**config.mk**
```make
export PLATFORM = ihp-sg13g2
export DESIGN_NAME = alu_cmd_queue
export DESIGN_NICKNAME = d
export VERILOG_FILES = /design/src/rtl/alu_cmd_queue.sv
export SDC_FILE = /design/constraint.sdc
export NUM_CORES = 1
export LEC_CHECK = 0
export BUFFER_PORTS_ARGS = -buffer_cell sg13g2_buf_2
export CORE_ASPECT_RATIO = 1.5
export CORE_UTILIZATION = 35
export DETAILED_ROUTE_END_ITERATION = 10
export PLACE_DENSITY_LB_ADDON = 0.15
export SETUP_SLACK_MARGIN = 0.5
export SLEW_MARGIN = 40
export SYNTH_ARGS = -nofsm -noshare
export SYNTH_HDL_FRONTEND = slang
export SYNTH_SLANG_ARGS = --single-unit
```
**constraint.sdc**
```tcl
create_clock -name clk -period 1.2 [get_ports clk]
set_clock_uncertainty 0.1 [all_clocks]
set_input_delay 0.36 -clock clk [delete_from_list [all_inputs] [get_ports clk]]
set_output_delay 0.36 -clock clk [all_outputs]
set_load 0.1 [all_outputs]
```
**src/rtl/alu_cmd_queue.sv**
```systemverilog
// rtl/alu_cmd_queue.sv - strobe-fed command FIFO issuing {a, b, op} to the ALU stage over valid/ready
module alu_cmd_queue #(
    parameter int DEPTH       = 4,
    parameter int SYNC_STAGES = 2
) (
    input  logic                     clk,
    input  logic                     rst_n,
    input  logic [7:0]               wr_data,
    input  logic [2:0]               wr_op,
    input  logic                     wr_strobe,
    input  logic                     clear,
    output logic [3:0]               cmd_a,
    output logic [3:0]               cmd_b,
    output logic [2:0]               cmd_op,
    output logic                     cmd_valid,
    input  logic                     cmd_ready,
    output logic [$clog2(DEPTH):0]   fifo_count,
    output logic                     fifo_full,
    output logic                     fifo_empty,
    output logic                     overflow
);
    localparam int PW = $clog2(DEPTH);
    localparam int CW = PW + 1;

    logic [SYNC_STAGES-1:0] sync_q;
    logic                   sync_prev;
    logic                   push_req;
    logic                   pop;
    logic                   push_ok;
    logic [PW-1:0]          rd_ptr;
    logic [PW-1:0]          wr_ptr;
    logic [CW-1:0]          count;
    logic [10:0]            mem [DEPTH];
    logic [10:0]            head;

    // The chain resets to 0, so a strobe already high at release still yields one push.
    always_ff @(posedge clk or negedge rst_n) begin
        if (!rst_n) begin
            sync_q    <= '0;
            sync_prev <= 1'b0;
        end else begin
            sync_q    <= {sync_q[SYNC_STAGES-2:0], wr_strobe};
            sync_prev <= sync_q[SYNC_STAGES-1];
        end
    end

    assign push_req = sync_q[SYNC_STAGES-1] & ~sync_prev;
    assign pop      = cmd_valid & cmd_ready;
    // A pop on a full queue frees the slot the simultaneous push lands in.
    assign push_ok  = push_req & (~fifo_full | pop);

    always_ff @(posedge clk or negedge rst_n) begin
        if (!rst_n) begin
            rd_ptr   <= '0;
            wr_ptr   <= '0;
            count    <= '0;
            overflow <= 1'b0;
        end else if (clear) begin
            rd_ptr   <= '0;
            wr_ptr   <= '0;
            count    <= '0;
            overflow <= 1'b0;
        end else begin
            if (push_ok) begin
                wr_ptr <= wr_ptr + PW'(1);
            end
            if (pop) begin
                rd_ptr <= rd_ptr + PW'(1);
            end
            if (push_req && !push_ok) begin
                overflow <= 1'b1;
            end
            if (push_ok && !pop) begin
                count <= count + CW'(1);
            end else if (pop && !push_ok) begin
                count <= count - CW'(1);
            end
        end
    end

    always_ff @(posedge clk) begin
        if (!clear && push_ok) begin
            mem[wr_ptr] <= {wr_data, wr_op};
        end
    end

    assign head       = mem[rd_ptr];
    assign fifo_count = count;
    assign fifo_full  = (count == CW'(DEPTH));
    assign fifo_empty = (count == '0);
    assign cmd_valid  = ~fifo_empty;

    // Storage is never reset, so the head is masked while empty.
    always_comb begin
        cmd_a  = 4'd0;
        cmd_b  = 4'd0;
        cmd_op = 3'd0;
        if (!fifo_empty) begin
            cmd_a  = head[10:7];
            cmd_b  = head[6:3];
            cmd_op = head[2:0];
        end
    end
endmodule

```
**ihp-sg13g2_excerpts/config.mk**
```make
# From ihp-sg13g2/config.mk (excerpt)
# The design's config.mk overrides what is set with ?=.
export DONT_USE_CELLS += \
sg13g2_lgcp_1 \
sg13g2_sighold \
sg13g2_slgcp_1 \
sg13g2_dfrbp_2
export IO_PLACER_V ?= Metal2
export IO_PLACER_H ?= Metal3
export MIN_ROUTING_LAYER    ?= Metal2
export MAX_ROUTING_LAYER    ?= Metal5
```
**ihp-sg13g2_excerpts/tech.lef**
```lef
# From ihp-sg13g2/lef/sg13g2_tech.lef (excerpt)
LAYER Metal2
  TYPE ROUTING ;
  DIRECTION VERTICAL ;
  PITCH 0.48 ;
  WIDTH 0.20 ;
END Metal2
LAYER Metal3
  TYPE ROUTING ;
  DIRECTION HORIZONTAL ;
  PITCH 0.42 ;
  WIDTH 0.20 ;
END Metal3
LAYER Metal4
  TYPE ROUTING ;
  DIRECTION VERTICAL ;
  PITCH 0.48 ;
  WIDTH 0.20 ;
END Metal4
LAYER Metal5
  TYPE ROUTING ;
  DIRECTION HORIZONTAL ;
  PITCH 0.42 ;
  WIDTH 0.20 ;
END Metal5
# From ihp-sg13g2/lef/sg13g2_stdcell.lef (excerpt)
SITE CoreSite
  CLASS CORE ;
  SIZE 0.48 BY 3.78 ;
END CoreSite
```
**ihp-sg13g2_excerpts/setRC.tcl**
```tcl
# From ihp-sg13g2/setRC.tcl (excerpt)
# kohm/um and pF/um, for estimates until the routed wires are extracted.
set_layer_rc -layer Metal2 -resistance 2.53519E-03 -capacitance 1.69121E-04
set_layer_rc -layer Metal3 -resistance 1.54329E-03 -capacitance 1.82832E-04
set_layer_rc -layer Metal4 -resistance 6.31424E-04 -capacitance 1.66454E-04
set_layer_rc -layer Metal5 -resistance 6.84051E-04 -capacitance 8.57431E-05
set_wire_rc -signal -resistance 2.07259E-03 -capacitance 1.73072E-04
set_wire_rc -clock -resistance 2.48603E-03 -capacitance 1.44812E-04
```
**ihp-sg13g2_excerpts/cells.lib**
```liberty
/* An excerpt, not the whole library; the values are those that the flow read. It holds, for a
   selection of cell families, the type with the most total area after synthesis (run 1). It also
   covers part of the worst setup path after layout (run 1). Delay tables are given for some arcs of
   that path. Further tables are examples, with their first few index points only. Everything else
   is left out. */
/* ihp-sg13g2/lib/sg13g2_stdcell_typ_1p20V_25C.lib */
library (sg13g2_stdcell_typ_1p20V_25C) {
  delay_model : table_lookup;
  capacitive_load_unit (1,pf);
  leakage_power_unit : "1pW";
  time_unit : "1ns";
  voltage_unit : "1V";
  input_threshold_pct_fall : 50;
  input_threshold_pct_rise : 50;
  nom_temperature : 25;
  nom_voltage : 1.2;
  output_threshold_pct_fall : 50;
  output_threshold_pct_rise : 50;
  slew_lower_threshold_pct_fall : 20;
  slew_lower_threshold_pct_rise : 20;
  slew_upper_threshold_pct_fall : 80;
  slew_upper_threshold_pct_rise : 80;
  operating_conditions (sg13g2_stdcell_typ_1p20V_25C) {
    process : 1;
    temperature : 25;
    voltage : 1.2;
  }
  lu_table_template (TIMING_DELAY_7x7ds1) {
    variable_1 : input_net_transition;
    variable_2 : total_output_net_capacitance;
  }
  power_lut_template (passive_POWER_7x1ds1) {
    variable_1 : input_transition_time;
  }
  cell (sg13g2_and2_1) {
    area : 9.072;
    cell_leakage_power : 137.61;
    pin (X) {
      direction : "output";
      function : "(A*B)";
    }
    pin (A) {
      direction : "input";
      capacitance : 0.00254256;
    }
    pin (B) {
      direction : "input";
      capacitance : 0.00253612;
    }
  }
  cell (sg13g2_buf_8) {
    area : 23.5872;
    pin (X) {
      direction : "output";
      function : "A";
      timing () {
        related_pin : "A";
        timing_sense : positive_unate;
        timing_type : combinational;
        cell_fall (TIMING_DELAY_7x7ds1) {
          index_1 ("0.0186, 0.0966, 0.174, 0.3294, 0.6408, 1.263, 2.5074");
          index_2 ("0.001, 0.1872, 0.312, 0.5184, 0.864, 1.44, 2.4");
          values ( \
            "0.0630408, 0.128584, 0.164302, 0.222447, 0.319423, 0.480942, 0.749679", \
            "0.100198, 0.166951, 0.202729, 0.260967, 0.357986, 0.519298, 0.787991", \
            "0.124937, 0.193854, 0.229647, 0.287936, 0.384826, 0.546217, 0.814808", \
            "0.160674, 0.234479, 0.270332, 0.328381, 0.425315, 0.58644, 0.855168", \
            "0.209615, 0.292884, 0.329405, 0.386781, 0.483137, 0.643491, 0.912004", \
            "0.270826, 0.368124, 0.405768, 0.465241, 0.5607, 0.720198, 0.98756", \
            "0.347584, 0.465706, 0.509064, 0.569767, 0.666411, 0.82741, 1.09411" \
          );
        }
      }
    }
    pin (A) {
      direction : "input";
      capacitance : 0.00856578;
    }
  }
  cell (sg13g2_dfrbpq_1) {
    area : 48.9888;
    cell_leakage_power : 510.516;
    pin (Q) {
      direction : "output";
      function : "IQ";
    }
    pin (CLK) {
      direction : "input";
      capacitance : 0.00276968;
      internal_power () {
        rise_power (passive_POWER_7x1ds1) {
          index_1 ("0.0186, 0.0966, 0.174");
          values ( \
            "0.0110468, 0.0106605, 0.0106869" \
          );
        }
      }
    }
    pin (D) {
      direction : "input";
      capacitance : 0.00141962;
    }
    pin (RESET_B) {
      direction : "input";
      capacitance : 0.00508666;
    }
    ff (IQ,IQN) {
      clear : "RESET_B'";
      clocked_on : "CLK";
      next_state : "D";
    }
  }
  cell (sg13g2_dfrbpq_2) {
    area : 50.8032;
    pin (Q) {
      direction : "output";
      function : "IQ";
      timing () {
        related_pin : "CLK";
        timing_sense : non_unate;
        timing_type : rising_edge;
        cell_fall (TIMING_DELAY_7x7ds1) {
          index_1 ("0.0186, 0.0966, 0.174, 0.3294, 0.6408, 1.263, 2.5074");
          index_2 ("0.001, 0.0468, 0.078, 0.1296, 0.216, 0.36, 0.6");
          values ( \
            "0.166796, 0.229169, 0.264228, 0.321604, 0.417295, 0.576601, 0.841756", \
            "0.204373, 0.266674, 0.301771, 0.359087, 0.454836, 0.614001, 0.879566", \
            "0.229688, 0.291984, 0.327085, 0.384473, 0.480137, 0.639458, 0.904642", \
            "0.266348, 0.328652, 0.363775, 0.42114, 0.516847, 0.676008, 0.941281", \
            "0.317347, 0.379652, 0.414753, 0.472102, 0.567793, 0.727, 0.992259", \
            "0.386113, 0.448498, 0.483598, 0.540978, 0.636648, 0.795895, 1.06114", \
            "0.47277, 0.535037, 0.570129, 0.627507, 0.723248, 0.882508, 1.14765" \
          );
        }
      }
    }
    pin (CLK) {
      direction : "input";
      capacitance : 0.00277906;
    }
    pin (D) {
      direction : "input";
      capacitance : 0.00142328;
    }
    pin (RESET_B) {
      direction : "input";
      capacitance : 0.00513072;
    }
    ff (IQ,IQN) {
      clear : "RESET_B'";
      clocked_on : "CLK";
      next_state : "D";
    }
  }
  cell (sg13g2_mux2_1) {
    area : 18.144;
    cell_leakage_power : 246.339;
    pin (X) {
      direction : "output";
      function : "(!S*A0)+(S*A1)";
    }
    pin (A0) {
      direction : "input";
      capacitance : 0.00278055;
    }
    pin (A1) {
      direction : "input";
      capacitance : 0.00288461;
    }
    pin (S) {
      direction : "input";
      capacitance : 0.00505031;
    }
  }
  cell (sg13g2_nor2_1) {
    area : 7.2576;
    cell_leakage_power : 82.9235;
    pin (Y) {
      direction : "output";
      function : "!(A+B)";
    }
    pin (A) {
      direction : "input";
      capacitance : 0.00304068;
    }
    pin (B) {
      direction : "input";
      capacitance : 0.00291906;
    }
  }
}
```
* Yosys cells after proc, flatten, opt, wreduce, memory -nomap -nowiden
Memories as Yosys holds them, arrays and structs flattened. Index checks and enable logic that the tools add are counted.
Storage, ports and cells: register bits after elaboration 11, memory bits (writable) 44, input port bits 16, memories kept 1
Memory list:
- mem | depth 4, bits a word 11, read ports 1, clocked after memory_dff 0, write ports 1, RTL line 33 | logic [10:0] mem [DEPTH];
Operators by class: add/subtract/negate cells 4, equality and inequality tests 1, muxes and demuxes 14, bitwise operators 7, reductions and logical operators 12
Operators by type and width (count):
- 2-to-1 mux 3 bit | 4
- 2-to-1 mux 2 bit | 4
- 2-to-1 mux 4 bit | 2
- nonzero test 2 bit | 3
- adder 2 x 1 -> 2 bit (second input constant) | 2
- logical AND 1 bit | 4
- 2-to-1 mux 1 bit | 4
- adder 3 x 1 -> 3 bit (second input constant) | 1
- bitwise AND 1 bit | 3
- equality test 3 bit (second input constant) | 1
- logical NOT 1 bit | 3
- logical NOT 3 bit | 1
- NOT 1 bit | 3
- nonzero test 3 bit | 1
- subtractor 3 x 1 -> 3 bit (second input constant) | 1
- OR 1 bit | 1

* Logic depth before layout (Yosys ltp)
Gate-level depths: netlist (run 1).
word-level depth 10, depth in mapped cells 6

* Least setup slack after synthesis (run 1)
OpenSTA, ideal clock, no wires.
path type flip-flop to output port, start reg count[1], in the netlist fifo_count[1], end out cmd_a[0], arrival 2.226 ns, data required time 0.740 ns, setup slack -1.486 ns, stages on the path, launching flop included 6, path buffers 1, path through dfrbpq_1 or2_1 nor2_1 inv_1 buf_1 and2_1
On the way: cells in the longest elaborated chain, start to end 2
Ends and longest elaborated chain:
- start, declared | RTL line 32 | logic [CW-1:0] count;
- start signal, assigned | RTL line 74 | count <= count + CW'(1);
- start signal, assigned | RTL line 76 | count <= count - CW'(1);
- logical NOT 3 bit | RTL line 90 | assign fifo_empty = (count == '0);
- via fifo_empty | RTL line 19 | output logic fifo_empty,
- 2-to-1 mux 4 bit | RTL line 98 | if (!fifo_empty) begin
- end, declared | RTL line 12 | output logic [3:0] cmd_a,
The timed path passes the listed nets, and every way through them passes these cells.

* Worst setup path in the final report (run 1)
start reg count[0], in the netlist fifo_count[0], end out cmd_op[2]
On the way: cells in the longest elaborated chain, start to end 2
Ends and longest elaborated chain:
- logical NOT 3 bit | RTL line 90
- 2-to-1 mux 3 bit | RTL line 98
- end, declared | RTL line 14 | output logic [2:0] cmd_op,
No other way between the ends.

* Cells and area after synthesis (run 1), for the excerpt's cell types
Cells by type:
- dfrbpq_1 | count 55, total area 2694.4 µm²
- mux2_1 | count 44, total area 798.3 µm²
- and2_1 | count 11, total area 99.8 µm²
- nor2_1 | count 11, total area 79.8 µm²
- buf_8 | count 1, total area 23.6 µm²
- other types (25) | count 62, total area 963.4 µm²
- all cells | count 184, total area 4659.3 µm²

* Worst setup path after layout (run 1), arc by arc
Extracted parasitics: loads include the wires, and delays are computed at the effective capacitance, not at the whole load.
Launch: path type flip-flop to output port, launch clock arrival 0.1774 ns
Arc by arc:
- dfrbpq_2 | timing arc CLK -> Q, edges rise -> fall, input wire delay 0.0000 ns, input slew 0.0319 ns, fanout 2, load 0.0098 pF, arc delay 0.1851 ns, arrival at the output 0.3625 ns
- or2_1 | timing arc A -> X, edges fall -> fall, input wire delay 0.0001 ns, input slew 0.0288 ns, fanout 2, load 0.0097 pF, arc delay 0.1218 ns, arrival at the output 0.4843 ns
- nor2_2 | timing arc A -> Y, edges fall -> rise, input wire delay 0.0001 ns, input slew 0.0461 ns, fanout 2, load 0.0201 pF, arc delay 0.1066 ns, arrival at the output 0.5910 ns
- inv_4 | timing arc A -> Y, edges rise -> fall, input wire delay 0.0003 ns, input slew 0.0986 ns, fanout 3, load 0.0319 pF, arc delay 0.0605 ns, arrival at the output 0.6518 ns
- buf_8 | timing arc A -> X, edges fall -> fall, input wire delay 0.0006 ns, input slew 0.0435 ns, fanout 5, load 0.0264 pF, arc delay 0.0838 ns, arrival at the output 0.7362 ns
- and2_2 | timing arc B -> X, edges fall -> fall, input wire delay 0.0002 ns, input slew 0.0257 ns, fanout 1, load 0.0212 pF, arc delay 0.1064 ns, arrival at the output 0.8428 ns
- buf_16 | timing arc A -> X, edges fall -> fall, input wire delay 0.0005 ns, input slew 0.0468 ns, fanout 1, load 0.1038 pF, arc delay 0.0936 ns, arrival at the output 0.9368 ns
At the end point: arrival 0.9395 ns, data required time 0.7400 ns, setup slack -0.1995 ns

==> impl_metrics.env, run 1 <==
export IMPL_timing_critical_path_to="cmd_op[2]"
export IMPL_power_ir_vdd_worst_mv=4.30
export IMPL_total_leakage_power_uw=0.460
export IMPL_syn_to_final_growth_pct=47.1
export IMPL_synth_sequential_area_ratio_pct=57.8
export IMPL_mux_share_of_post_synthesis_cell_area_pct=26.1
export IMPL_timing_critical_path_cells="or2_1 > nor2_2 > inv_4 > buf_8 > and2_2 > buf_16"
export IMPL_drc_errors=0
export IMPL_violations="negative setup slack"
export IMPL_synth_cell_types=30
export IMPL_post_synth_top_area_fraction_pct=57.8
export IMPL_first_pass_iters=4
export IMPL_fanout_violations=0
export IMPL_antenna_found_initial=0
export IMPL_critical_path_arrival_ns=0.94
export IMPL_cp_buffers_inverters=3
export IMPL_post_synth_inst_count=184
export IMPL_placed_cell_area_um2=6050
export IMPL_type_of_the_setup_path_with_the_least_slack="reg2out"
export IMPL_dieArea_um2=22800
export IMPL_detail_route_wirelength_mm=8.37
export IMPL_ys_flop_type="sg13g2_dfrbpq_1"
export IMPL_post_layout_total_power_uw=4790
export IMPL_critical_path_top_delay_family="simple AND/OR/NAND/NOR gates"
export IMPL_final_design_area_no_fill_um2=6850
export IMPL_max_clock_freq_mhz=715
export IMPL_crit_slowest_cell="sg13g2_dfrbpq_2"
export IMPL_path_clk_slew_ns=0.03
export IMPL_antenna_cells=0
export IMPL_r2r_cells=8
export IMPL_finalHoldViolations=0
export IMPL_cts_buffers=9
export IMPL_grt_use_total_pct=5.40
export IMPL_setup_tns_final_ns=-5.30
export IMPL_num_nets_final=325
export IMPL_drtIter0Drc=51
export IMPL_final_layout_size_suffix_gt1_share_pct=34.4
export IMPL_report_final_slew_viol_count=0
export IMPL_post_synth_and_or_nand_nor_area_fraction_pct=8.68
export IMPL_vias_per_cell=5.42
export IMPL_r2r_end="mem[2][4]"
export IMPL_grt_overflow_total=0
export IMPL_synth_warning_count=1
export IMPL_layout_core_utilization_pct=52.3
export IMPL_cts_root_to_sink_buffers=2
export IMPL_synth_comb_area_leader="multiplexers"
export IMPL_synth_top_cells_by_area="sg13g2_dfrbpq_1 58%, sg13g2_mux2_1 17%, sg13g2_mux4_1 9.0%, sg13g2_and2_1 2.1%, sg13g2_nor2_1 1.7%"
export IMPL_timing_critical_path_to_type="output port"
export IMPL_period_needed_ns=1.40
export IMPL_core_rowCount=37
export IMPL_grt_first_pass_wirelength_mm=13.0
export IMPL_clock_latency_ns=0.18
export IMPL_cp_depth=6
export IMPL_slew_headroom_pct=92.1
export IMPL_tapcell_inserted=0
export IMPL_floorplan_initialDensity_pct=35.6
export IMPL_regToRegSetupSlack_ns=-0.11
export IMPL_hp_class="reg2reg"
export IMPL_rsz_0062_raised_after_global_routing="yes"
export IMPL_critical_path_reg2reg_startpoint="fifo_count[1]"
export IMPL_routed_via_count=1703
export IMPL_complex_gate_fraction_of_the_synthesized_area_pct=3.08
export IMPL_worst_slew_pin_transition_ns=0.198
export IMPL_post_place_ws_ns=-0.171
export IMPL_portBuffers=33
export IMPL_cts_num_sinks=55
export IMPL_startpoint_types="flip-flop"
export IMPL_power_density_nw_per_um2=699
export IMPL_maximum_number_of_pins_on_one_net_before_global_route_repair=9
export IMPL_die_height_um=176
export IMPL_synth_area_um2=4660
export IMPL_first_global_vias=1896
export IMPL_cp_data_required_time_ns=0.74
export IMPL_critical_path_startpoint="fifo_count[0]"
export IMPL_hpwl_mm=5.88
export IMPL_cts_tree="built"
export IMPL_synth_top_area_cell="sg13g2_dfrbpq_1"
export IMPL_max_cap_viol_count=0
export IMPL_ios=34
export IMPL_final_period_utilization_pct=117
export IMPL_floorplan_core_area_um2=13100
export IMPL_run_status="finished with violations"
export IMPL_die_width_um=129
export IMPL_yosys_register_bits=55
export IMPL_crit_path_max_incr_delay_ns=0.19
export IMPL_finalWeightedCongestion=0.468
export IMPL_post_route_worst_setup_slack_ns=-0.199
export IMPL_crit_fanout=5
export IMPL_clock_tree_htree_level_count=3
export IMPL_synthXorXnorAreaFrac_pct=0.935
export IMPL_drt_wirelength_per_cell_um=26.7
export IMPL_drt_antenna_violating_nets=0
export IMPL_clock_root_buffer="sg13g2_buf_8"
export IMPL_holdBufCountCts=0
export IMPL_synthesis_area_per_instance_um2=25.3
export IMPL_setup_viol_count_final=58
## power breakdown
part           total [uW]  switching (uW)  internal [uW]
Sequential           2960             100           2860
Combinational         757             303            453
Clock                1070             458            611
## how the worst min path moves through the flow
stage	startpoint	endpoint	depth (start not counted)
6_report	sync_q[0]	sync_q[1]	0
5_1_grt	sync_q[0]	sync_q[1]	0
4_1_cts	sync_q[0]	sync_q[1]	0
3_5_place_dp	sync_q[0]	sync_q[1]	0
3_3_place_gp	sync_q[0]	sync_q[1]	0
2_1_floorplan	sync_q[0]	sync_q[1]	0
## synth_stat cells, types with 2 or more instances
cell type and instances:
sg13g2_mux4_1 11, sg13g2_nor2_1 11, sg13g2_and2_1 11, sg13g2_dfrbpq_1 55, sg13g2_buf_1 3, sg13g2_nor4_2 3, sg13g2_buf_4 4, sg13g2_a21oi_1 7
sg13g2_nor3_1 2, sg13g2_buf_2 2, sg13g2_mux2_1 44, sg13g2_o21ai_1 3, sg13g2_nand3_1 2, sg13g2_inv_1 5, sg13g2_nor2b_1 5, sg13g2_xor2_1 2
## per-layer routing
| metal | wire, um | vias to the layer above | share of wire [%] | track usage [%] |
|---|---|---|---|---|
| Metal5 | 0 | - | 0 | 0 |
| Metal4 | 122 | 0 | 1.5 | 0 |
| Metal3 | 3570 | 18 | 43 | 8.33 |
| Metal2 | 4670 | 756 | 56 | 13.8 |
| Metal1 | - | 929 | - | - |
## cell families (layout without fill, tap and decap cells)
logic type                after synthesis  count (layout)
muxes                                  55              55
DFF                                    55              55
and+or+nand+nor                        41              41
buffers and inverters                  15             102
AOI/OAI and AO/OA                      14              14
xor gates and xnor gates                3               3
other                                   1              44
## timing repair
item                                    CTS  global route
endpoints found under the setup margin   70            70
setup buffers                             9             8
gates resized for setup                  50             5
pin swaps                                14            12
## sequential cells by signal, summed over array words and instances, names as in the netlist
| name | cells |
|---|---|
| fifo_count | 3 |
| mem | 44 |
| overflow | 1 |
| rd_ptr | 2 |
| sync_prev | 1 |
| sync_q | 2 |
| wr_ptr | 2 |
## layout make-up
cell class / count / area [um2]
clock inverters: 1 / 5.44
repair buffers: 81 / 1640
inverters: 5 / 34.5
clock buffers: 15 / 256
multi-input cells: 113 / 1890
flip-flops and latches: 55 / 2700
fillers: 692 / 6240
tie cells: 44 / 319
## layout by cell type, fill, tap and decap left out, types with 2 or more instances in the layout
master           count
sg13g2_nor2b_2       4
sg13g2_buf_1        24
sg13g2_buf_4         2
sg13g2_mux2_1       44
sg13g2_a21oi_1       4
sg13g2_buf_16       20
sg13g2_inv_1         4
sg13g2_buf_8        23
sg13g2_xor2_1        2
sg13g2_buf_2        27
sg13g2_nand3_1       2
sg13g2_nor2_1        7
sg13g2_tiehi        44
sg13g2_a21oi_2       3
sg13g2_dfrbpq_1     50
sg13g2_nor2_2        4
sg13g2_nor4_2        4
sg13g2_dfrbpq_2      5
sg13g2_o21ai_1       3
sg13g2_mux4_1       11
sg13g2_and2_2       11
## per-stage QoR
| stage | hold slack, ns | cells |
|---|---|---|
| floorplan | 0.0836 | 227 |
| global placement | 0.0862 | 281 |
| detailed placement | 0.0897 | 281 |
| CTS | 0.0990 | 306 |
| global route | 0.0998 | 314 |
| finish | 0.0962 | 314 |
No activity file was read; power rests on OpenSTA's default activity.
==> run 2: changes to the inputs <==
==> constraint.sdc (replaced) <==
create_clock -name clk -period 1.2 [get_ports clk]
set_clock_uncertainty 0.1 [all_clocks]
set_input_delay 0.3 -clock clk [delete_from_list [all_inputs] [get_ports clk]]
set_output_delay 0.3 -clock clk [all_outputs]
set_load 0.1 [all_outputs]
==> run 2 against run 1 <==
- the run still ends with negative setup slack unresolved
- power decreased by 0.52%
- sequential power about the same
- largest power group unchanged
- sequential share of layout area rose by 0.40 points
- non-clock buffer count down 2
- worst hold slack worse by 0.00072 ns
- flip-flop and latch count unchanged
- fmax rose by 4.3%
- utilization decreased by 0.49 points
- wire length increased by 1.8%
- die area unchanged
==> impl_metrics.env, run 2 (same netlist as run 1, synthesis figures left out) <==
export IMPL_cts_root_to_sink_buffers=2
export IMPL_worst_slew_pin_transition_ns=0.216
export IMPL_slew_headroom_pct=91.4
export IMPL_dieArea_um2=22800
export IMPL_post_route_worst_setup_slack_ns=-0.141
export IMPL_fanout_violations=0
export IMPL_clock_tree_htree_level_count=3
export IMPL_cts_tree="built"
export IMPL_grt_overflow_total=0
export IMPL_timing_critical_path_cells="or2_1 > nor2_2 > inv_4 > buf_4 > and2_2 > buf_16"
export IMPL_die_width_um=129
export IMPL_timing_critical_path_to_type="output port"
export IMPL_grt_first_pass_wirelength_mm=12.8
export IMPL_critical_path_startpoint="fifo_count[0]"
export IMPL_drt_antenna_violating_nets=0
export IMPL_max_clock_freq_mhz=745
export IMPL_detail_route_wirelength_mm=8.52
export IMPL_tapcell_inserted=0
export IMPL_cts_buffers=9
export IMPL_metal3_length_mm=3.28
export IMPL_power_density_nw_per_um2=701
export IMPL_finalWeightedCongestion=0.464
export IMPL_critical_path_arrival_ns=0.94
export IMPL_floorplan_initialDensity_pct=35.6
export IMPL_holdBufCountCts=0
export IMPL_power_ir_vdd_worst_mv=5.99
export IMPL_crit_fanout=5
export IMPL_routed_via_count=1710
export IMPL_startpoint_types="flip-flop"
export IMPL_clock_root_buffer="sg13g2_buf_8"
export IMPL_antenna_found_initial=0
export IMPL_placed_cell_area_um2=5960
export IMPL_first_global_vias=1864
export IMPL_critical_path_reg2reg_startpoint="fifo_count[0]"
export IMPL_drt_wirelength_per_cell_um=27.4
export IMPL_setup_viol_count_final=26
export IMPL_final_period_utilization_pct=112
export IMPL_most_common_cell_after_layout_fill_and_taps_aside="sg13g2_dfrbpq_1"
export IMPL_crit_slowest_cell="sg13g2_dfrbpq_2"
export IMPL_drc_errors=0
export IMPL_die_height_um=176
export IMPL_drtIter0Drc=95
export IMPL_finalHoldViolations=0
export IMPL_path_clk_slew_ns=0.03
export IMPL_fillCellCount=706
export IMPL_critical_hold_path_startpoint="sync_q[0]"
export IMPL_setup_tns_final_ns=-1.90
export IMPL_vias_per_cell=5.50
export IMPL_maximum_number_of_pins_on_one_net_before_global_route_repair=9
export IMPL_floorplan_core_area_um2=13100
export IMPL_antenna_cells=0
export IMPL_detail_route_wirelength_metal2_mm=5.10
export IMPL_max_cap_viol_count=0
export IMPL_final_design_area_no_fill_um2=6790
export IMPL_report_final_slew_viol_count=0
export IMPL_hpwl_mm=6.08
export IMPL_core_rowCount=37
export IMPL_critical_path_top_delay_family="simple AND/OR/NAND/NOR gates"
export IMPL_first_pass_iters=4
export IMPL_cts_num_sinks=55
export IMPL_grt_use_total_pct=5.40
export IMPL_final_layout_size_suffix_gt1_share_pct=34.4
export IMPL_violations="negative setup slack"
export IMPL_type_of_the_setup_path_with_the_least_slack="reg2out"
export IMPL_portBuffers=33
export IMPL_num_nets_final=323
export IMPL_run_status="finished with violations"
export IMPL_dr_wl_metal4_um=131
export IMPL_hp_class="reg2reg"
export IMPL_regMostFlops="mem"
export IMPL_cp_buffers_inverters=3
export IMPL_cp_data_required_time_ns=0.80
export IMPL_ios=34
export IMPL_total_leakage_power_uw=0.458
export IMPL_rsz_0062_raised_after_global_routing="yes"
export IMPL_mostFrequentLayoutCells="49 x sg13g2_dfrbpq_1, 44 x sg13g2_mux2_1, 44 x sg13g2_tiehi, 24 x sg13g2_buf_8"
export IMPL_largest_register_ff_count=44
export IMPL_syn_to_final_growth_pct=45.7
export IMPL_crit_path_max_incr_delay_ns=0.19
export IMPL_layout_core_utilization_pct=51.9
export IMPL_period_needed_ns=1.34
export IMPL_clock_latency_ns=0.18
## run 2: cell types whose count changed in the layout (fill, tap and decap cells not counted), sizes merged
cell / before / now
buf: 96 / 93
## run 2: worst paths after layout
check / end / slack [ns] / cells after the start
worst max-delay path: cmd_b[3] / -0.14 / 6
min in group asynchronous: sync_q[1] / 0.21 / 1
worst min register to register: sync_q[1] / 0.1 / 0
worst min-delay path: sync_q[1] / 0.1 / 0
max in group asynchronous: rd_ptr[0] / 0.57 / 2
worst max register to register: mem[1][0] / -0.04 / 6
## run 2: area by class of cell
cell class / instances / area [um2] / area share (%)
flip-flops and latches: 55 / 2710 / 39.8
multi-input cells: 113 / 1890 / 27.9
repair buffers: 79 / 1580 / 23.3
tie cells: 44 / 319 / 4.70
clock buffers: 14 / 249 / 3.66
inverters: 5 / 34.5 / 0.508
clock inverters: 1 / 5.44 / 0.0802
## run 2: through the flow
step | hold WS [ns] | instances | total power [uW] | setup slack, ns
after floorplan | 0.0836 | 227 | 3420 | -0.487
final | 0.0955 | 311 | 4760 | -0.141
after global placement | 0.0879 | 278 | 3680 | -0.124
after CTS | 0.0928 | 299 | 4790 | -0.167
after global routing | 0.0793 | 311 | 4930 | -0.216
after detailed placement | 0.0885 | 278 | 3690 | -0.123
## run 2: power breakdown
part	total [uW]	switching (uW)	internal [uW]
logic	746	300	446
clock network	1050	447	602
registers	2970	106	2860
total	4760	853	3910
## run 2: what timing repair did
action / 4_1_cts / 5_1_grt
setup buffers: 6 / 12
setup endpoints to repair: 70 / 70
gates resized for setup: 43 / 13
pin swaps: 20 / 15
## run 2: per-layer routing
layer / GRT usage [%] / vias to the layer above / share of wire [%]
Metal1: - / 930 / -
Metal2: 14.5 / 756 / 60
Metal3: 7.80 / 24 / 39
Metal4: 0 / 0 / 1.5
Metal5: 0 / - / 0
